File: src/rtl/word_arbiter_2_if.sv
// ============================================================================
// Module   : word_arbiter_2_if
// Brief    : Word-stream handshake bundle (valid/data/last/ready).
// Revision : 1.0 - initial release
// ============================================================================
`default_nettype none

interface word_arbiter_2_if #(
  parameter int WIDTH = 32
);
  logic             valid;
  logic [WIDTH-1:0] data;
  logic             last;
  logic             ready;

  modport master (
    output valid,
    output data,
    output last,
    input  ready
  );

  modport slave (
    input  valid,
    input  data,
    input  last,
    output ready
  );
endinterface

`default_nettype wire

File: src/rtl/word_arbiter_2.sv
// ============================================================================
// Module   : word_arbiter_2
// Brief    : Two-requester round-robin burst arbiter over a shared word path,
//            with a registered valid/ready output stage.
// Revision : 1.0 - initial release
// ============================================================================
`default_nettype none

module word_arbiter_2 #(
  parameter int WIDTH     = 32,
  parameter int MAX_BEATS = 16
) (
  input  logic            clk,
  input  logic            rst,
  word_arbiter_2_if.slave  i0,
  word_arbiter_2_if.slave  i1,
  word_arbiter_2_if.master c,
  output logic            sel,
  output logic            busy
);

  localparam int                 CNT_W       = $clog2(MAX_BEATS) + 1;
  localparam logic [CNT_W-1:0]   C_LAST_BEAT = CNT_W'(MAX_BEATS - 1);
  localparam logic [0:0]         S_IDLE      = 1'b0;
  localparam logic [0:0]         S_BUSY      = 1'b1;

  logic [0:0]       r_state;
  logic [0:0]       w_state_nxt;
  logic             r_sel;
  logic             r_prio;
  logic [CNT_W-1:0] r_beat_cnt;
  logic             r_c_valid;
  logic [WIDTH-1:0] r_c_data;
  logic             r_c_last;

  logic             w_grant;
  logic             w_winner;
  logic             w_space;
  logic             w_g_valid;
  logic             w_g_ready;
  logic             w_g_last;
  logic [WIDTH-1:0] w_g_data;
  logic             w_fire;
  logic             w_last_out;
  logic             w_i0_ready;
  logic             w_i1_ready;

  // Contention goes to prio; a lone requester wins regardless of prio.
  assign w_winner   = (i0.valid && i1.valid) ? r_prio : i1.valid;
  assign w_grant    = (r_state == S_IDLE) && (i0.valid || i1.valid);
  assign w_space    = !r_c_valid || c.ready;

  assign w_g_valid  = r_sel ? i1.valid : i0.valid;
  assign w_g_last   = r_sel ? i1.last  : i0.last;
  assign w_g_data   = r_sel ? i1.data  : i0.data;
  assign w_g_ready  = r_sel ? w_i1_ready : w_i0_ready;
  assign w_fire     = w_g_valid && w_g_ready;
  assign w_last_out = w_g_last || (r_beat_cnt == C_LAST_BEAT);

  // State register
  always_ff @(posedge clk) begin
    if (rst) begin
      r_state <= S_IDLE;
    end else begin
      r_state <= w_state_nxt;
    end
  end

  // Next-state logic
  always_comb begin
    w_state_nxt = r_state;
    case (r_state)
      S_IDLE: begin
        if (w_grant) begin
          w_state_nxt = S_BUSY;
        end
      end
      S_BUSY: begin
        if (w_fire && w_last_out) begin
          w_state_nxt = S_IDLE;
        end
      end
      default: w_state_nxt = S_IDLE;
    endcase
  end

  // Output logic: only the owner may see ready, and only when the stage has room
  always_comb begin
    w_i0_ready = 1'b0;
    w_i1_ready = 1'b0;
    if (r_state == S_BUSY) begin
      w_i0_ready = !r_sel && w_space;
      w_i1_ready =  r_sel && w_space;
    end
  end

  // Grant bookkeeping and the output register
  always_ff @(posedge clk) begin
    if (rst) begin
      r_sel      <= 1'b0;
      r_prio     <= 1'b0;
      r_beat_cnt <= '0;
      r_c_valid  <= 1'b0;
      r_c_data   <= '0;
      r_c_last   <= 1'b0;
    end else begin
      if (w_grant) begin
        r_sel      <= w_winner;
        r_beat_cnt <= '0;
      end
      if (w_fire) begin
        r_c_valid  <= 1'b1;
        r_c_data   <= w_g_data;
        r_c_last   <= w_last_out;
        r_beat_cnt <= r_beat_cnt + 1'b1;
        if (w_last_out) begin
          r_prio <= ~r_sel;
        end
      end else if (r_c_valid && c.ready) begin
        r_c_valid <= 1'b0;
      end
    end
  end

  assign i0.ready = w_i0_ready;
  assign i1.ready = w_i1_ready;
  assign c.valid  = r_c_valid;
  assign c.data   = r_c_data;
  assign c.last   = r_c_last;
  assign sel      = r_sel;
  assign busy     = (r_state == S_BUSY);

endmodule

`default_nettype wire

File: src/flat_wrapper.sv
// flat-port wrapper written by rule: the top's interface ports become plain ports
module word_arbiter_2_flat 
#(
  parameter int WIDTH     = 32,
  parameter int MAX_BEATS = 16
)
  (clk, rst, sel, busy, i0_valid, i0_data, i0_last, i0_ready, i1_valid, i1_data, i1_last, i1_ready, c_valid, c_data, c_last, c_ready);
  word_arbiter_2_if #(.WIDTH(WIDTH)) i0_i ();
  word_arbiter_2_if #(.WIDTH(WIDTH)) i1_i ();
  word_arbiter_2_if #(.WIDTH(WIDTH)) c_i ();
  input  logic clk;
  input  logic rst;
  output logic sel;
  output logic busy;
  input wire logic [$bits(i0_i.valid)-1:0] i0_valid;
  input wire logic [$bits(i0_i.data)-1:0] i0_data;
  input wire logic [$bits(i0_i.last)-1:0] i0_last;
  output wire logic [$bits(i0_i.ready)-1:0] i0_ready;
  input wire logic [$bits(i1_i.valid)-1:0] i1_valid;
  input wire logic [$bits(i1_i.data)-1:0] i1_data;
  input wire logic [$bits(i1_i.last)-1:0] i1_last;
  output wire logic [$bits(i1_i.ready)-1:0] i1_ready;
  output wire logic [$bits(c_i.valid)-1:0] c_valid;
  output wire logic [$bits(c_i.data)-1:0] c_data;
  output wire logic [$bits(c_i.last)-1:0] c_last;
  input wire logic [$bits(c_i.ready)-1:0] c_ready;
  assign i0_i.valid = i0_valid;
  assign i0_i.data = i0_data;
  assign i0_i.last = i0_last;
  assign i0_ready = i0_i.ready;
  assign i1_i.valid = i1_valid;
  assign i1_i.data = i1_data;
  assign i1_i.last = i1_last;
  assign i1_ready = i1_i.ready;
  assign c_valid = c_i.valid;
  assign c_data = c_i.data;
  assign c_last = c_i.last;
  assign c_i.ready = c_ready;
  word_arbiter_2 #(.WIDTH(WIDTH), .MAX_BEATS(MAX_BEATS)) u_core (.clk(clk), .rst(rst), .i0(i0_i), .i1(i1_i), .c(c_i), .sel(sel), .busy(busy));
endmodule
File: config.mk
export PLATFORM = asap7
export DESIGN_NAME = word_arbiter_2_flat
export DESIGN_NICKNAME = d
export VERILOG_FILES = /design/src/rtl/word_arbiter_2_if.sv /design/src/rtl/word_arbiter_2.sv /design/src/flat_wrapper.sv
export SDC_FILE = /design/constraint.sdc
export NUM_CORES = 1
export LEC_CHECK = 0
export BUFFER_PORTS_ARGS = -buffer_cell BUFx2_ASAP7_75t_R
export CAP_MARGIN = 20
export CORE_ASPECT_RATIO = 0.6
export CORE_MARGIN = 2
export CORE_UTILIZATION = 44
export CORNER = TC
export DETAILED_ROUTE_END_ITERATION = 10
export PLACE_DENSITY = 0.81
export SLEW_MARGIN = 5
export SYNTH_ARGS = -nofsm -noshare
export SYNTH_HDL_FRONTEND = slang
export SYNTH_SLANG_ARGS = --single-unit
export TNS_END_PERCENT = 50
File: constraint.sdc
# times in ps, capacitances in fF
create_clock -name clk -period 230 [get_ports clk]
set_input_delay 0 -clock clk [delete_from_list [all_inputs] [get_ports clk]]
set_output_delay 0 -clock clk [all_outputs]
set_load 1 [all_outputs]
Word level (Yosys, flattened, before mapping)
Index checks and enable logic that the tools add are counted.

Input bits: 71. Register bits: 42. Output and inout bits: 38.

Eq/ne operators: 1. Multiplexer cells: 14. $add $sub $neg: 1. Bitwise operators: 2. Reductions and logical operators: 15.

Operators by type and width (number): two-way mux 32 bit (1); two-way mux 1 bit (10); two-way mux 5 bit (2); logical AND 1 bit (7); adder 5 x 1 -> 5 bit (second input constant) (1); equality test 5 x 4 -> 1 bit (second input constant) (1); nonzero test 2 bit (2); logical OR 1 bit (3); logical NOT 1 bit (2); NOT 1 bit (2); one-hot mux 1 bit (2 select lines) (1); AND reduction 2 bit (1).

Depth between registers and ports, before layout
Gate-level depths: netlist of run 1.

Depth after elaboration: 9. Gate-level depth with buffers: 7. Depth with buffers taken out: 5.

Worst setup path before layout of run 1
OpenSTA, ideal clock, no wires.

Path type: register -> register. Start: register u_core.r_beat_cnt[0]. End: register u_core.r_prio. Buffers on the path: 0. Cell stages (with the launch flop): 6. Period minus slack after synthesis: 235.7 ps. Data required time: 209.9 ps. Path slack: -5.7 ps. Arrival time: 215.5 ps. Cells stage by stage: DFFHQNx1 -> OR4x1 -> OA221x2 -> OR3x1 -> NAND2x1 -> OA211x2.

Word-level cells in the longest chain between the ends: 3.

Ends and longest elaborated chain: from (decl) (RTL line word_arbiter_2.sv:31) `logic [CNT_W-1:0] r_beat_cnt;`; from (signal assigned) (RTL line word_arbiter_2.sv:115) `r_beat_cnt <= r_beat_cnt + 1'b1;`; equality test 5 x 4 -> 1 bit (RTL line word_arbiter_2.sv:58) `assign w_last_out = w_g_last || (r_beat_cnt == C_LAST_BEAT);`; logical OR 1 bit (RTL line word_arbiter_2.sv:58); AND reduction 2 bit (no line); to (signal assigned) (RTL line word_arbiter_2.sv:117) `r_prio <= ~r_sel;`; to (decl) (RTL line word_arbiter_2.sv:30) `logic r_prio;`.

Every way passes these cells. A chain may end at the register's enable or synchronous reset.

Worst setup path in the final report of run 1
Start: register u_core.r_sel, in the netlist u_core.sel. End: register u_core.r_c_data[28], in the netlist u_core.c.data[28].

Word-level cells in the longest chain between the ends: 5. Elaborated cells between the ends (all ways): 9.

Ends and longest elaborated chain: from (decl) (RTL line word_arbiter_2.sv:29) `logic r_sel;`; from (signal assigned) (RTL line word_arbiter_2.sv:108) `r_sel <= w_winner;`; logical NOT 1 bit (RTL line word_arbiter_2.sv:92) `w_i0_ready = !r_sel && w_space;`; logical AND 1 bit (RTL line word_arbiter_2.sv:92); two-way mux 1 bit (RTL line word_arbiter_2.sv:91) `if (r_state == S_BUSY) begin`; two-way mux 1 bit (RTL line word_arbiter_2.sv:56) `assign w_g_ready = r_sel ? w_i1_ready : w_i0_ready;`; logical AND 1 bit (RTL line word_arbiter_2.sv:57) `assign w_fire = w_g_valid && w_g_ready;`; to (signal assigned) (RTL line word_arbiter_2.sv:113) `r_c_data <= w_g_data;`; to (decl) (RTL line word_arbiter_2.sv:33) `logic [WIDTH-1:0] r_c_data;`.

Parallel ways exist; a longest one is shown, timed or not.

==> metrics, run 1 <==
CTS tree=done; final std cell area, no fill=43.9 µm²; Crit path arrival time=288 ps; post-route DRC violation count=0; PD cells=12700 mW/mm²; sum of net half-perimeters after detailed placement=703 µm; share of the core filled with cells in the final layout=64.5%; total number of yosys warnings=1; headroom to the max-slew limit=84.1%; vias per cell=6.61; dominant cell type by area after synthesis=DFFHQNx1_ASAP7_75t_R; synth unique cells=21; area growth from synthesis to final layout=36.3%; GRT Resource Usage Total=6.67%; number of port buffers=108; buffers from clock root to sink, at most=2; global-route wire length before repair=1380 µm; pin count of the biggest net entering global routing=43; kind of end point of the critical path=flop; vertical die dimension=10.6 µm; startpoint types=flop; crit path setup slack, layout=-4.62 ps; GR Overflow Total=0; final critical delay including setup and external delays=235 ps; antenna fix cells=0; TritonCTS buffer count=5; Max Clock Freq=4260 MHz; clock transition at the register clock pins on the worst setup and hold paths after CTS=23 ps; outcome=finished with violations; CORE AREA=68.1 µm²; required arrival time at the worst endpoint=283 ps; final-stage net count=470; Yosys top cell area share=38.0%; Final Max Tran Viols=0; mapped cell area=32.2 µm²; wire per inst=2.02 µm; Hold Fails Final Rpt=0; Die ar.=160 µm²; Area contributors post-synth=DFFHQNx1_ASAP7_75t_R, OA211x2_ASAP7_75t_R, AND2x2_ASAP7_75t_R; clock root buffer=BUFx4_ASAP7_75t_R; worst-case setup slack after placement=-12.8 ps; register area share after synthesis=38.0%; number of standard cells after synthesis=276; drt first pass iters=3; Ports=109; violations in the final reports=setup timing; number of register bits inferred by synthesis=42; DRT antenna net count=0; count of endpoints failing setup in the final report=30; unrepaired setup endpoints after global routing=true; critical-path maximum fanout=22; Die Wd=15.0 µm; maximum vdd ir drop=7680 µV; vias in the first global route=2776; vias=2942; final weighted congestion of routability-driven global placement=0.567; CTS H-tree lvls=2; measured slew at the worst slew-check pin=50.8 ps; post-synth net total=347; Cell Area, Placed=41.6 µm²; total routed wirelength=901 µm; Clock Latency Late Sink=56 ps; std cell rows=23; final period utilization=102%; share of cells above drive strength 1=56.9%; sinks on the clock net=42; Hold WC Path Type=primary input to flop; number of DRC violations after detailed-routing iteration 0=84; Max-cap violations=0; worst clock skew=3.05 ps; initial cell density of the core=47.3%; total leakage power=41.5 nW; critical setup path kind=flop to flop; mean instance size in the synthesized netlist=0.117 µm²
final timing paths:
| check | start | endpoint | slack, ps | cells after the start |
|---|---|---|---|---|
| max | u_core.sel$_SDFFE_PP0P_ | u_core.c.data[28]$_SDFFE_PP0P_ | -5 | 6 |
| min | i1_data[20] | u_core.c.data[20]$_SDFFE_PP0P_ | 10 | 4 |
| max reg2reg | u_core.sel$_SDFFE_PP0P_ | u_core.c.data[28]$_SDFFE_PP0P_ | -5 | 6 |
| min reg2reg | u_core.c.last$_SDFFE_PP0P_ | u_core.c.last$_SDFFE_PP0P_ | 72 | 2 |
per-layer routing:
layer  GRT usage (%)  up-vias  wire (µm)
M7                 0        -          0
M6                 0        0          0
M5              2.27        0         48
M4              5.69       55        157
M3              10.8      244        346
M2              14.2     1471        348
M1                 -     1172          -
registers in the layout (all words and copies together), names as in the netlist:
signal             count
u_core.c.data         32
u_core.r_beat_cnt      5
u_core.busy            1
u_core.c.last          1
u_core.c.valid         1
u_core.r_prio          1
u_core.sel             1
cell usage after synthesis (all sizes together):
cell,number
AND2,37
AND3,2
AO21,36
AO32,3
AOI21,1
BUF,22
DFFHQN,42
INV,43
NAND2,4
NOR2,5
OA21,5
OA211,35
OA221,1
OAI21,2
OR2,2
OR3,35
OR4,1
report_power, final:
part	internal (mW)	leakage, nW	switching, mW
clock network	0.0758	1.21	0.0669
registers	0.239	9.39	0.00558
logic	0.0970	30.9	0.0711
through the flow:
step | TNS [ps] | cells | hold WS, ps | total power [mW]
after floorplan | -5.66 | 276 | -2.83 | 0.360
after global placement | -251 | 426 | 15.9 | 0.411
after detailed placement | -328 | 426 | 16.3 | 0.413
after CTS | -7.36 | 445 | 8.81 | 0.557
after global routing | -287 | 445 | 9.07 | 0.572
final | -63.8 | 445 | 9.93 | 0.556
critical path, cell delays in order (launching register included):
cell and delay [ps]:
DFFHQNx1_ASAP7_75t_R 58, BUFx3_ASAP7_75t_R 28, INVx4_ASAP7_75t_R 9, AOI21x1_ASAP7_75t_R 20
BUFx5_ASAP7_75t_R 41, OR3x1_ASAP7_75t_R 34, OA211x2_ASAP7_75t_R 35
placed cells by master, fill, tap and decap left out:
master and count:
AND2x2_ASAP7_75t_R 37, AND3x1_ASAP7_75t_R 2, AO21x1_ASAP7_75t_R 36, AO32x1_ASAP7_75t_R 3
AOI21x1_ASAP7_75t_R 1, BUFx10_ASAP7_75t_R 2, BUFx12f_ASAP7_75t_R 1, BUFx2_ASAP7_75t_R 116
BUFx3_ASAP7_75t_R 11, BUFx4_ASAP7_75t_R 5, BUFx5_ASAP7_75t_R 1, BUFx6f_ASAP7_75t_R 9
DFFHQNx1_ASAP7_75t_R 42, INVx1_ASAP7_75t_R 42, INVx4_ASAP7_75t_R 1, NAND2x1_ASAP7_75t_R 4
NOR2x1_ASAP7_75t_R 4, NOR2x2_ASAP7_75t_R 1, OA211x2_ASAP7_75t_R 35, OA21x2_ASAP7_75t_R 5
OA221x2_ASAP7_75t_R 1, OAI21x1_ASAP7_75t_R 2, OR2x2_ASAP7_75t_R 1, OR2x6_ASAP7_75t_R 1
OR3x1_ASAP7_75t_R 35, OR4x1_ASAP7_75t_R 1
cell families after synthesis:
group	share of synthesized area (%)
AO/OA/AOI/OAI	26.9
buffers and inverters	11.5
flip-flops	38.0
AND/OR/NAND/NOR	23.6
area by class of cell:
| cell class | instances | area (µm²) |
|---|---|---|
| flip-flops and latches | 42 | 12.2 |
| fillers | 373 | 24.2 |
| repair buffers | 138 | 11.1 |
| multi-input cells | 169 | 16.4 |
| inverters | 43 | 1.92 |
| well taps | 46 | 1.34 |
| clock buffers | 7 | 0.919 |
timing repair:
action,4_1_cts,5_1_grt
endpoints found under the hold margin,4,0
setup buffers,3,0
pin swaps,2,1
setup endpoints to repair,38,36
gates resized for setup,6,5
hold buffers,8,0
cloned,1,0
No activity file was read; power rests on OpenSTA's default activity.
==> run 2: changes to the inputs <==
- REMOVE_ABC_BUFFERS: default -> 1
==> run 2 against run 1 <==
The flow still finishes with violations (setup timing). Flip-flop and latch count unchanged. Clock skew about the same. Worst setup slack got worse by 4.0 ps. Worst hold slack got worse by 1.3 ps. Clock-buffer cell count increased by 1. Register-to-register slack got worse by 4 ps. Critical path depth unchanged. Via count decreased by 1.2%. Utilization decreased by 0.39 points. Sequential share of layout area increased by 0.17 points. Combinational power about the same. Critical path type unchanged.
==> metrics, run 2 (synthesized netlist as in run 1, its figures left out) <==
outcome=finished with violations (unchanged); violations in the final reports=setup timing (unchanged); kind of end point of the critical path=flop (unchanged); required arrival time at the worst endpoint=281 ps (was 283 ps); part of the total power dissipated in combinational logic=30.2% (was 30.3%); Clock Latency Late Sink=55 ps (was 56 ps); final weighted congestion of routability-driven global placement=0.540 (was 0.567); PD cells=12600 mW/mm² (was 12700 mW/mm²); measured slew at the worst slew-check pin=73.1 ps (was 50.8 ps); buffers from clock root to sink, at most=2 (unchanged); cells along the critical path=BUFx3 > INVx4 > AOI21x1 > BUFx3 > OR3x1 > OA211x2 (was BUFx3 > INVx4 > AOI21x1 > BUFx5 > OR3x1 > OA211x2); sum of net half-perimeters after detailed placement=712 µm (was 703 µm); critical-path maximum fanout=18 (was 22); final period utilization=104% (was 102%); Crit path arrival time=290 ps (was 288 ps); critical path's top delay family=buffers and inverters (unchanged); vias in the first global route=2687 (was 2776); vertical die dimension=10.6 µm (unchanged); initial cell density of the core=47.3% (unchanged); critical setup path kind=flop to flop (unchanged); clock transition at the register clock pins on the worst setup and hold paths after CTS=24 ps (was 23 ps); Finished Layout Cells=448 (was 445); Hold Fails Final Rpt=0 (unchanged); global-route wire length before repair=1350 µm (was 1380 µm); clock power share=25.2% (was 25.7%); wire per inst=1.98 µm (was 2.02 µm); vias per cell=6.49 (was 6.61); Die ar.=160 µm² (unchanged); share of cells above drive strength 1=57.2% (was 56.9%); most repeated library cell on the critical path=BUFx3_ASAP7_75t_R; number of flip-flops in the largest register=32 (unchanged); startpoint types=flop (unchanged); CORE AREA=68.1 µm² (unchanged); number of DRC violations after detailed-routing iteration 0=68 (was 84); GRT Resource Usage Total=6.48% (was 6.67%); sinks on the clock net=42 (unchanged); clock root buffer=BUFx4_ASAP7_75t_R (unchanged); TritonCTS buffer count=5 (unchanged); post-route DRC violation count=0 (unchanged); Hold WC Path Type=primary input to flop (unchanged); Worst Setup SP=u_core.sel$_SDFFE_PP0P_ (unchanged); antenna fix cells=0 (unchanged); vias=2906 (was 2942); part of the total power dissipated in sequential elements=44.6% (was 44.1%); Max-cap violations=0 (unchanged); area growth from synthesis to final layout=35.5% (was 36.3%); unrepaired setup endpoints after global routing=true (unchanged); highest-delay cell along the critical path=DFFHQNx1_ASAP7_75t_R (unchanged); final-stage net count=472 (was 470); total leakage power=40.6 nW (was 41.5 nW); CP max stage delay=60 ps (was 58 ps); Inst Count DP=427 (was 426); most frequent cells in the layout=BUFx2_ASAP7_75t_R, INVx1_ASAP7_75t_R, DFFHQNx1_ASAP7_75t_R (unchanged); most common cell after layout, fill and taps aside=BUFx2_ASAP7_75t_R (unchanged); crit path setup slack, layout=-8.65 ps (was -4.62 ps); pin count of the biggest net entering global routing=36 (was 43); reg-to-reg startpoint=u_core.sel$_SDFFE_PP0P_ (unchanged); GR Overflow Total=0 (unchanged); std cell rows=23 (unchanged); drt first pass iters=4 (was 3); DRT antenna net count=0 (unchanged); total routed wirelength=889 µm (was 901 µm); startpoint of the tightest hold check path=c_ready (was i1_data[20]); Ports=109 (unchanged); final critical delay including setup and external delays=239 ps (was 235 ps); Die Wd=15.0 µm (unchanged); buffers and inverters on the worst path=3 (unchanged); maximum vdd ir drop=8550 µV (was 7680 µV); cell-internal power=0.404 mW (was 0.412 mW); CTS tree=done (unchanged); count of endpoints failing setup in the final report=24 (was 30); number of port buffers=108 (unchanged); CTS H-tree lvls=2 (unchanged); power dissipated by switching net loads=0.145 mW (was 0.144 mW); share of the core filled with cells in the final layout=64.1% (was 64.5%); headroom to the max-slew limit=77.2% (was 84.1%); fraction of power spent switching nets=26.4% (was 25.8%); Final Max Tran Viols=0 (unchanged); Max Clock Freq=4190 MHz (was 4260 MHz); worst clock skew=3.08 ps (was 3.05 ps)
## run 2: changes by cell type in the layout (fill, tap and decap cells not counted)
cell	previous run	this run
BUFx10_ASAP7_75t_R	2	1
BUFx12f_ASAP7_75t_R	1	0
BUFx2_ASAP7_75t_R	116	118
BUFx3_ASAP7_75t_R	11	16
BUFx4f_ASAP7_75t_R	0	4
BUFx5_ASAP7_75t_R	1	0
BUFx6f_ASAP7_75t_R	9	4
## run 2: final timing paths
| check | to | slack [ps] | cells after the start |
|---|---|---|---|
| max | u_core.c.data[7]$_SDFFE_PP0P_ | -9 | 6 |
| min | u_core.c.valid$_SDFFE_PP0P_ | 9 | 5 |
| max reg2reg | u_core.c.data[7]$_SDFFE_PP0P_ | -9 | 6 |
| min reg2reg | u_core.c.last$_SDFFE_PP0P_ | 70 | 2 |
## run 2: worst min-delay path, cell delays in order
cell	delay, ps
BUFx2_ASAP7_75t_R	13
BUFx2_ASAP7_75t_R	16
NOR2x1_ASAP7_75t_R	10
BUFx3_ASAP7_75t_R	19
OA21x2_ASAP7_75t_R	23
## run 2: area by class of cell
| cell class | count | area (µm²) |
|---|---|---|
| multi-input combinational | 169 | 16.4 |
| sequential | 42 | 12.2 |
| inverter | 43 | 1.92 |
| fill | 388 | 24.4 |
| tap | 46 | 1.34 |
| clock buffer | 8 | 0.904 |
| timing repair buffer | 140 | 10.9 |
## run 2: power groups by stage
stage	combinational (mW)	sequential [mW]	clock, mW
finish	0.166	0.245	0.138
global route	0.174	0.245	0.146
CTS	0.162	0.244	0.139
detailed placement	0.157	0.254	0
global placement	0.156	0.253	0
floorplan	0.0941	0.256	0
## run 2: timing repair
action	CTS	global route
setup buffers	1	3
setup endpoints to repair	36	40
gates cloned	0	1
gates resized for setup	6	2
hold buffers	8	0
pin swaps	1	14
hold endpoints to repair	5	0
## run 2: per-layer routing
layer  track usage [%]  routed length (µm)  vias up  share of wire [%]
M1                   -                   -     1177                  -
M2                14.6                 370     1473                 42
M3                10.2                 322      213                 36
M4                5.30                 147       43                 17
M5                2.01                  49        0                5.5
M6                   0                   0        0                  0
M7                   0                   0        -                  0
## run 2: metrics by stage
stage	hold slack [ps]	power, mW	worst slack, ps	instance area, µm²	setup TNS [ps]
floorplan	-2.83	0.350	-249	30.4	-9557
global placement	15.8	0.409	-5.89	41.4	-13.5
detailed placement	16.1	0.411	-11.9	41.4	-92.9
CTS	6.41	0.546	-6.37	43.1	-91.9
global route	7.91	0.566	-16.1	43.6	-417
finish	8.59	0.549	-8.65	43.6	-125
==> run 3: changes to the inputs <==
--- a/config.mk
+++ b/config.mk
@@ -7,5 +7,5 @@
 export LEC_CHECK = 0
 export BUFFER_PORTS_ARGS = -buffer_cell BUFx2_ASAP7_75t_R
-export CAP_MARGIN = 20
+export CAP_MARGIN = 30
 export CORE_ASPECT_RATIO = 0.6
 export CORE_MARGIN = 2
==> constraint.sdc (replaced) <==
# times in ps, capacitances in fF
create_clock -name clk -period 230 [get_ports clk]
set_input_delay 0 -clock clk [delete_from_list [all_inputs] [get_ports clk]]
set_output_delay 0 -clock clk [all_outputs]
set_load 2 [all_outputs]
==> run 3 against run 2 <==
The flow still finishes with violations (setup timing). Clock skew barely moved. Worst hold slack improved by 1.4 ps. Sequential share of layout area barely moved. Combinational power rose by 4%. First-iteration DRC count rose by 22%. Cell count fell by 0.22%. Global-route usage barely moved. Die area did not move. Utilization fell by 0.086 points. Total power rose by 1.2%. Critical path depth did not move. Routed wire length did not move. Largest cell class unchanged. Largest power group unchanged.
==> metrics, run 3 (synthesized netlist as in run 1, its figures left out) <==
PD cells=12700 mW/mm² (was 12600 mW/mm²); total routed wirelength=889 µm (unchanged); GR Overflow Total=0 (unchanged); Crit path arrival time=290 ps (about the same); Final Max Tran Viols=0 (unchanged); pin count of the biggest net entering global routing=36 (unchanged); outcome=finished with violations (unchanged); violations in the final reports=setup timing (unchanged); final std cell area, no fill=43.6 µm² (about the same); Clock Latency Late Sink=55 ps (about the same); most repeated library cell on the critical path=BUFx3_ASAP7_75t_R (unchanged); buffers and inverters on the worst path=3 (unchanged); maximum vdd ir drop=8620 µV (was 8550 µV); Die ar.=160 µm² (unchanged); highest-delay cell along the critical path=DFFHQNx1_ASAP7_75t_R (unchanged); clock root buffer=BUFx4_ASAP7_75t_R (unchanged); buffers from clock root to sink, at most=2 (unchanged); Total Negative Setup Slacks=-119 ps (was -125 ps); crit path setup slack, layout=-8.68 ps (was -8.65 ps); area growth from synthesis to final layout=35.3% (was 35.5%); total leakage power=40.7 nW (was 40.6 nW); initial cell density of the core=47.3% (unchanged); wire per inst=1.99 µm (was 1.98 µm); TritonCTS buffer count=5 (unchanged); startpoint types=flop (unchanged); kind of end point of the critical path=flop (unchanged); Max-cap violations=0 (unchanged); CORE AREA=68.1 µm² (unchanged); CTS H-tree lvls=2 (unchanged); final weighted congestion of routability-driven global placement=0.540 (unchanged); worst clock skew=3.12 ps (was 3.08 ps); Max Clock Freq=4190 MHz (about the same); Finished Layout Cells=447 (was 448); number of flip-flops in the largest register=32 (unchanged); WP depth=6 (unchanged); number of DRC violations after detailed-routing iteration 0=83 (was 68); FF-to-FF path depth=6 (unchanged); vertical die dimension=10.6 µm (unchanged); final critical delay including setup and external delays=239 ps (about the same); Hold Fails Final Rpt=0 (unchanged); critical setup path kind=flop to flop (unchanged); Ports=109 (unchanged); DRT antenna net count=0 (unchanged); Hold WC Path Type=primary input to flop (unchanged); cells along the critical path=BUFx3 > INVx4 > AOI21x1 > BUFx3 > OR3x1 > OA211x2 (unchanged); vias in the first global route=2691 (was 2687); share of the core filled with cells in the final layout=64.0% (was 64.1%); measured slew at the worst slew-check pin=73.0 ps (was 73.1 ps); sum of net half-perimeters after detailed placement=712 µm (unchanged); CTS tree=done (unchanged); most common cell after layout, fill and taps aside=BUFx2_ASAP7_75t_R (unchanged); total chip power=0.555 mW (was 0.549 mW); drt first pass iters=3 (was 4); headroom to the max-slew limit=77.2% (about the same); global-route wire length before repair=1360 µm (was 1350 µm); Inst Count DP=427 (unchanged); antenna fix cells=0 (unchanged); vias per cell=6.54 (was 6.49); number of port buffers=108 (unchanged); vias=2925 (was 2906); std cell rows=23 (unchanged); hold-critical path depth=4 (was 5); critical path's top delay family=buffers and inverters (unchanged); final period utilization=104% (about the same); share of cells above drive strength 1=57.1% (was 57.2%); tightest hold margin=10.0 ps (was 8.59 ps); GRT Resource Usage Total=6.52% (was 6.48%); post-route DRC violation count=0 (unchanged); final-stage net count=471 (was 472); Die Wd=15.0 µm (unchanged); unrepaired setup endpoints after global routing=true (unchanged); critical-path maximum fanout=18 (unchanged); Cell Area, Placed=41.4 µm² (unchanged); worst-case setup slack after placement=-11.9 ps (unchanged); clock transition at the register clock pins on the worst setup and hold paths after CTS=24 ps (about the same); sinks on the clock net=42 (unchanged); most frequent cells in the layout=BUFx2_ASAP7_75t_R, INVx1_ASAP7_75t_R, DFFHQNx1_ASAP7_75t_R (unchanged); CP max stage delay=60 ps (about the same); count of endpoints failing setup in the final report=25 (was 24); required arrival time at the worst endpoint=281 ps (about the same)
==> run 3: worst register-to-register path, delay by kind of cell (launching register included) <==
family	cells	stage delay, ps
buffers and inverters	3	76
and+or+nand+nor	1	41
AOI/OAI and AO/OA	2	57
DFF	1	60
==> run 3: power by group <==
group          internal (mW)  switching [mW]
combinational         0.0946          0.0774
clock                 0.0698          0.0690
sequential             0.239         0.00528
==> run 3: layout make-up <==
class	count	area [µm²]
Sequential cell	42	12.2
Clock buffer	8	0.904
Timing Repair Buffer	139	10.9
Fill cell	386	24.5
Inverter	43	1.92
Multi-Input combinational cell	169	16.3
Tap cell	46	1.34
==> run 3: repair_timing <==
item / 4_1_cts / 5_1_grt
setup buffers: 3 / 1
endpoints found under the setup margin: 36 / 40
hold endpoints to repair: 5 / 0
pin swaps: 1 / 15
gates resized for setup: 7 / 2
hold buffers: 8 / 0
==> run 3: worst paths after layout <==
path	from	to	slack, ps
worst max-delay path	u_core.sel$_SDFFE_PP0P_	u_core.c.data[7]$_SDFFE_PP0P_	-9
worst min register to register	u_core.c.last$_SDFFE_PP0P_	u_core.c.last$_SDFFE_PP0P_	70
worst max register to register	u_core.sel$_SDFFE_PP0P_	u_core.c.data[7]$_SDFFE_PP0P_	-9
worst min-delay path	i1_data[20]	u_core.c.data[20]$_SDFFE_PP0P_	10
==> run 3: per-layer routing <==
layer / vias up / routed length (µm) / global-route usage, %
M6: 0 / 0 / 0
M1: 1175 / - / -
M5: 0 / 47 / 2.01
M3: 230 / 324 / 10.2
M4: 43 / 147 / 5.30
M7: - / 0 / 0
M2: 1477 / 370 / 14.7
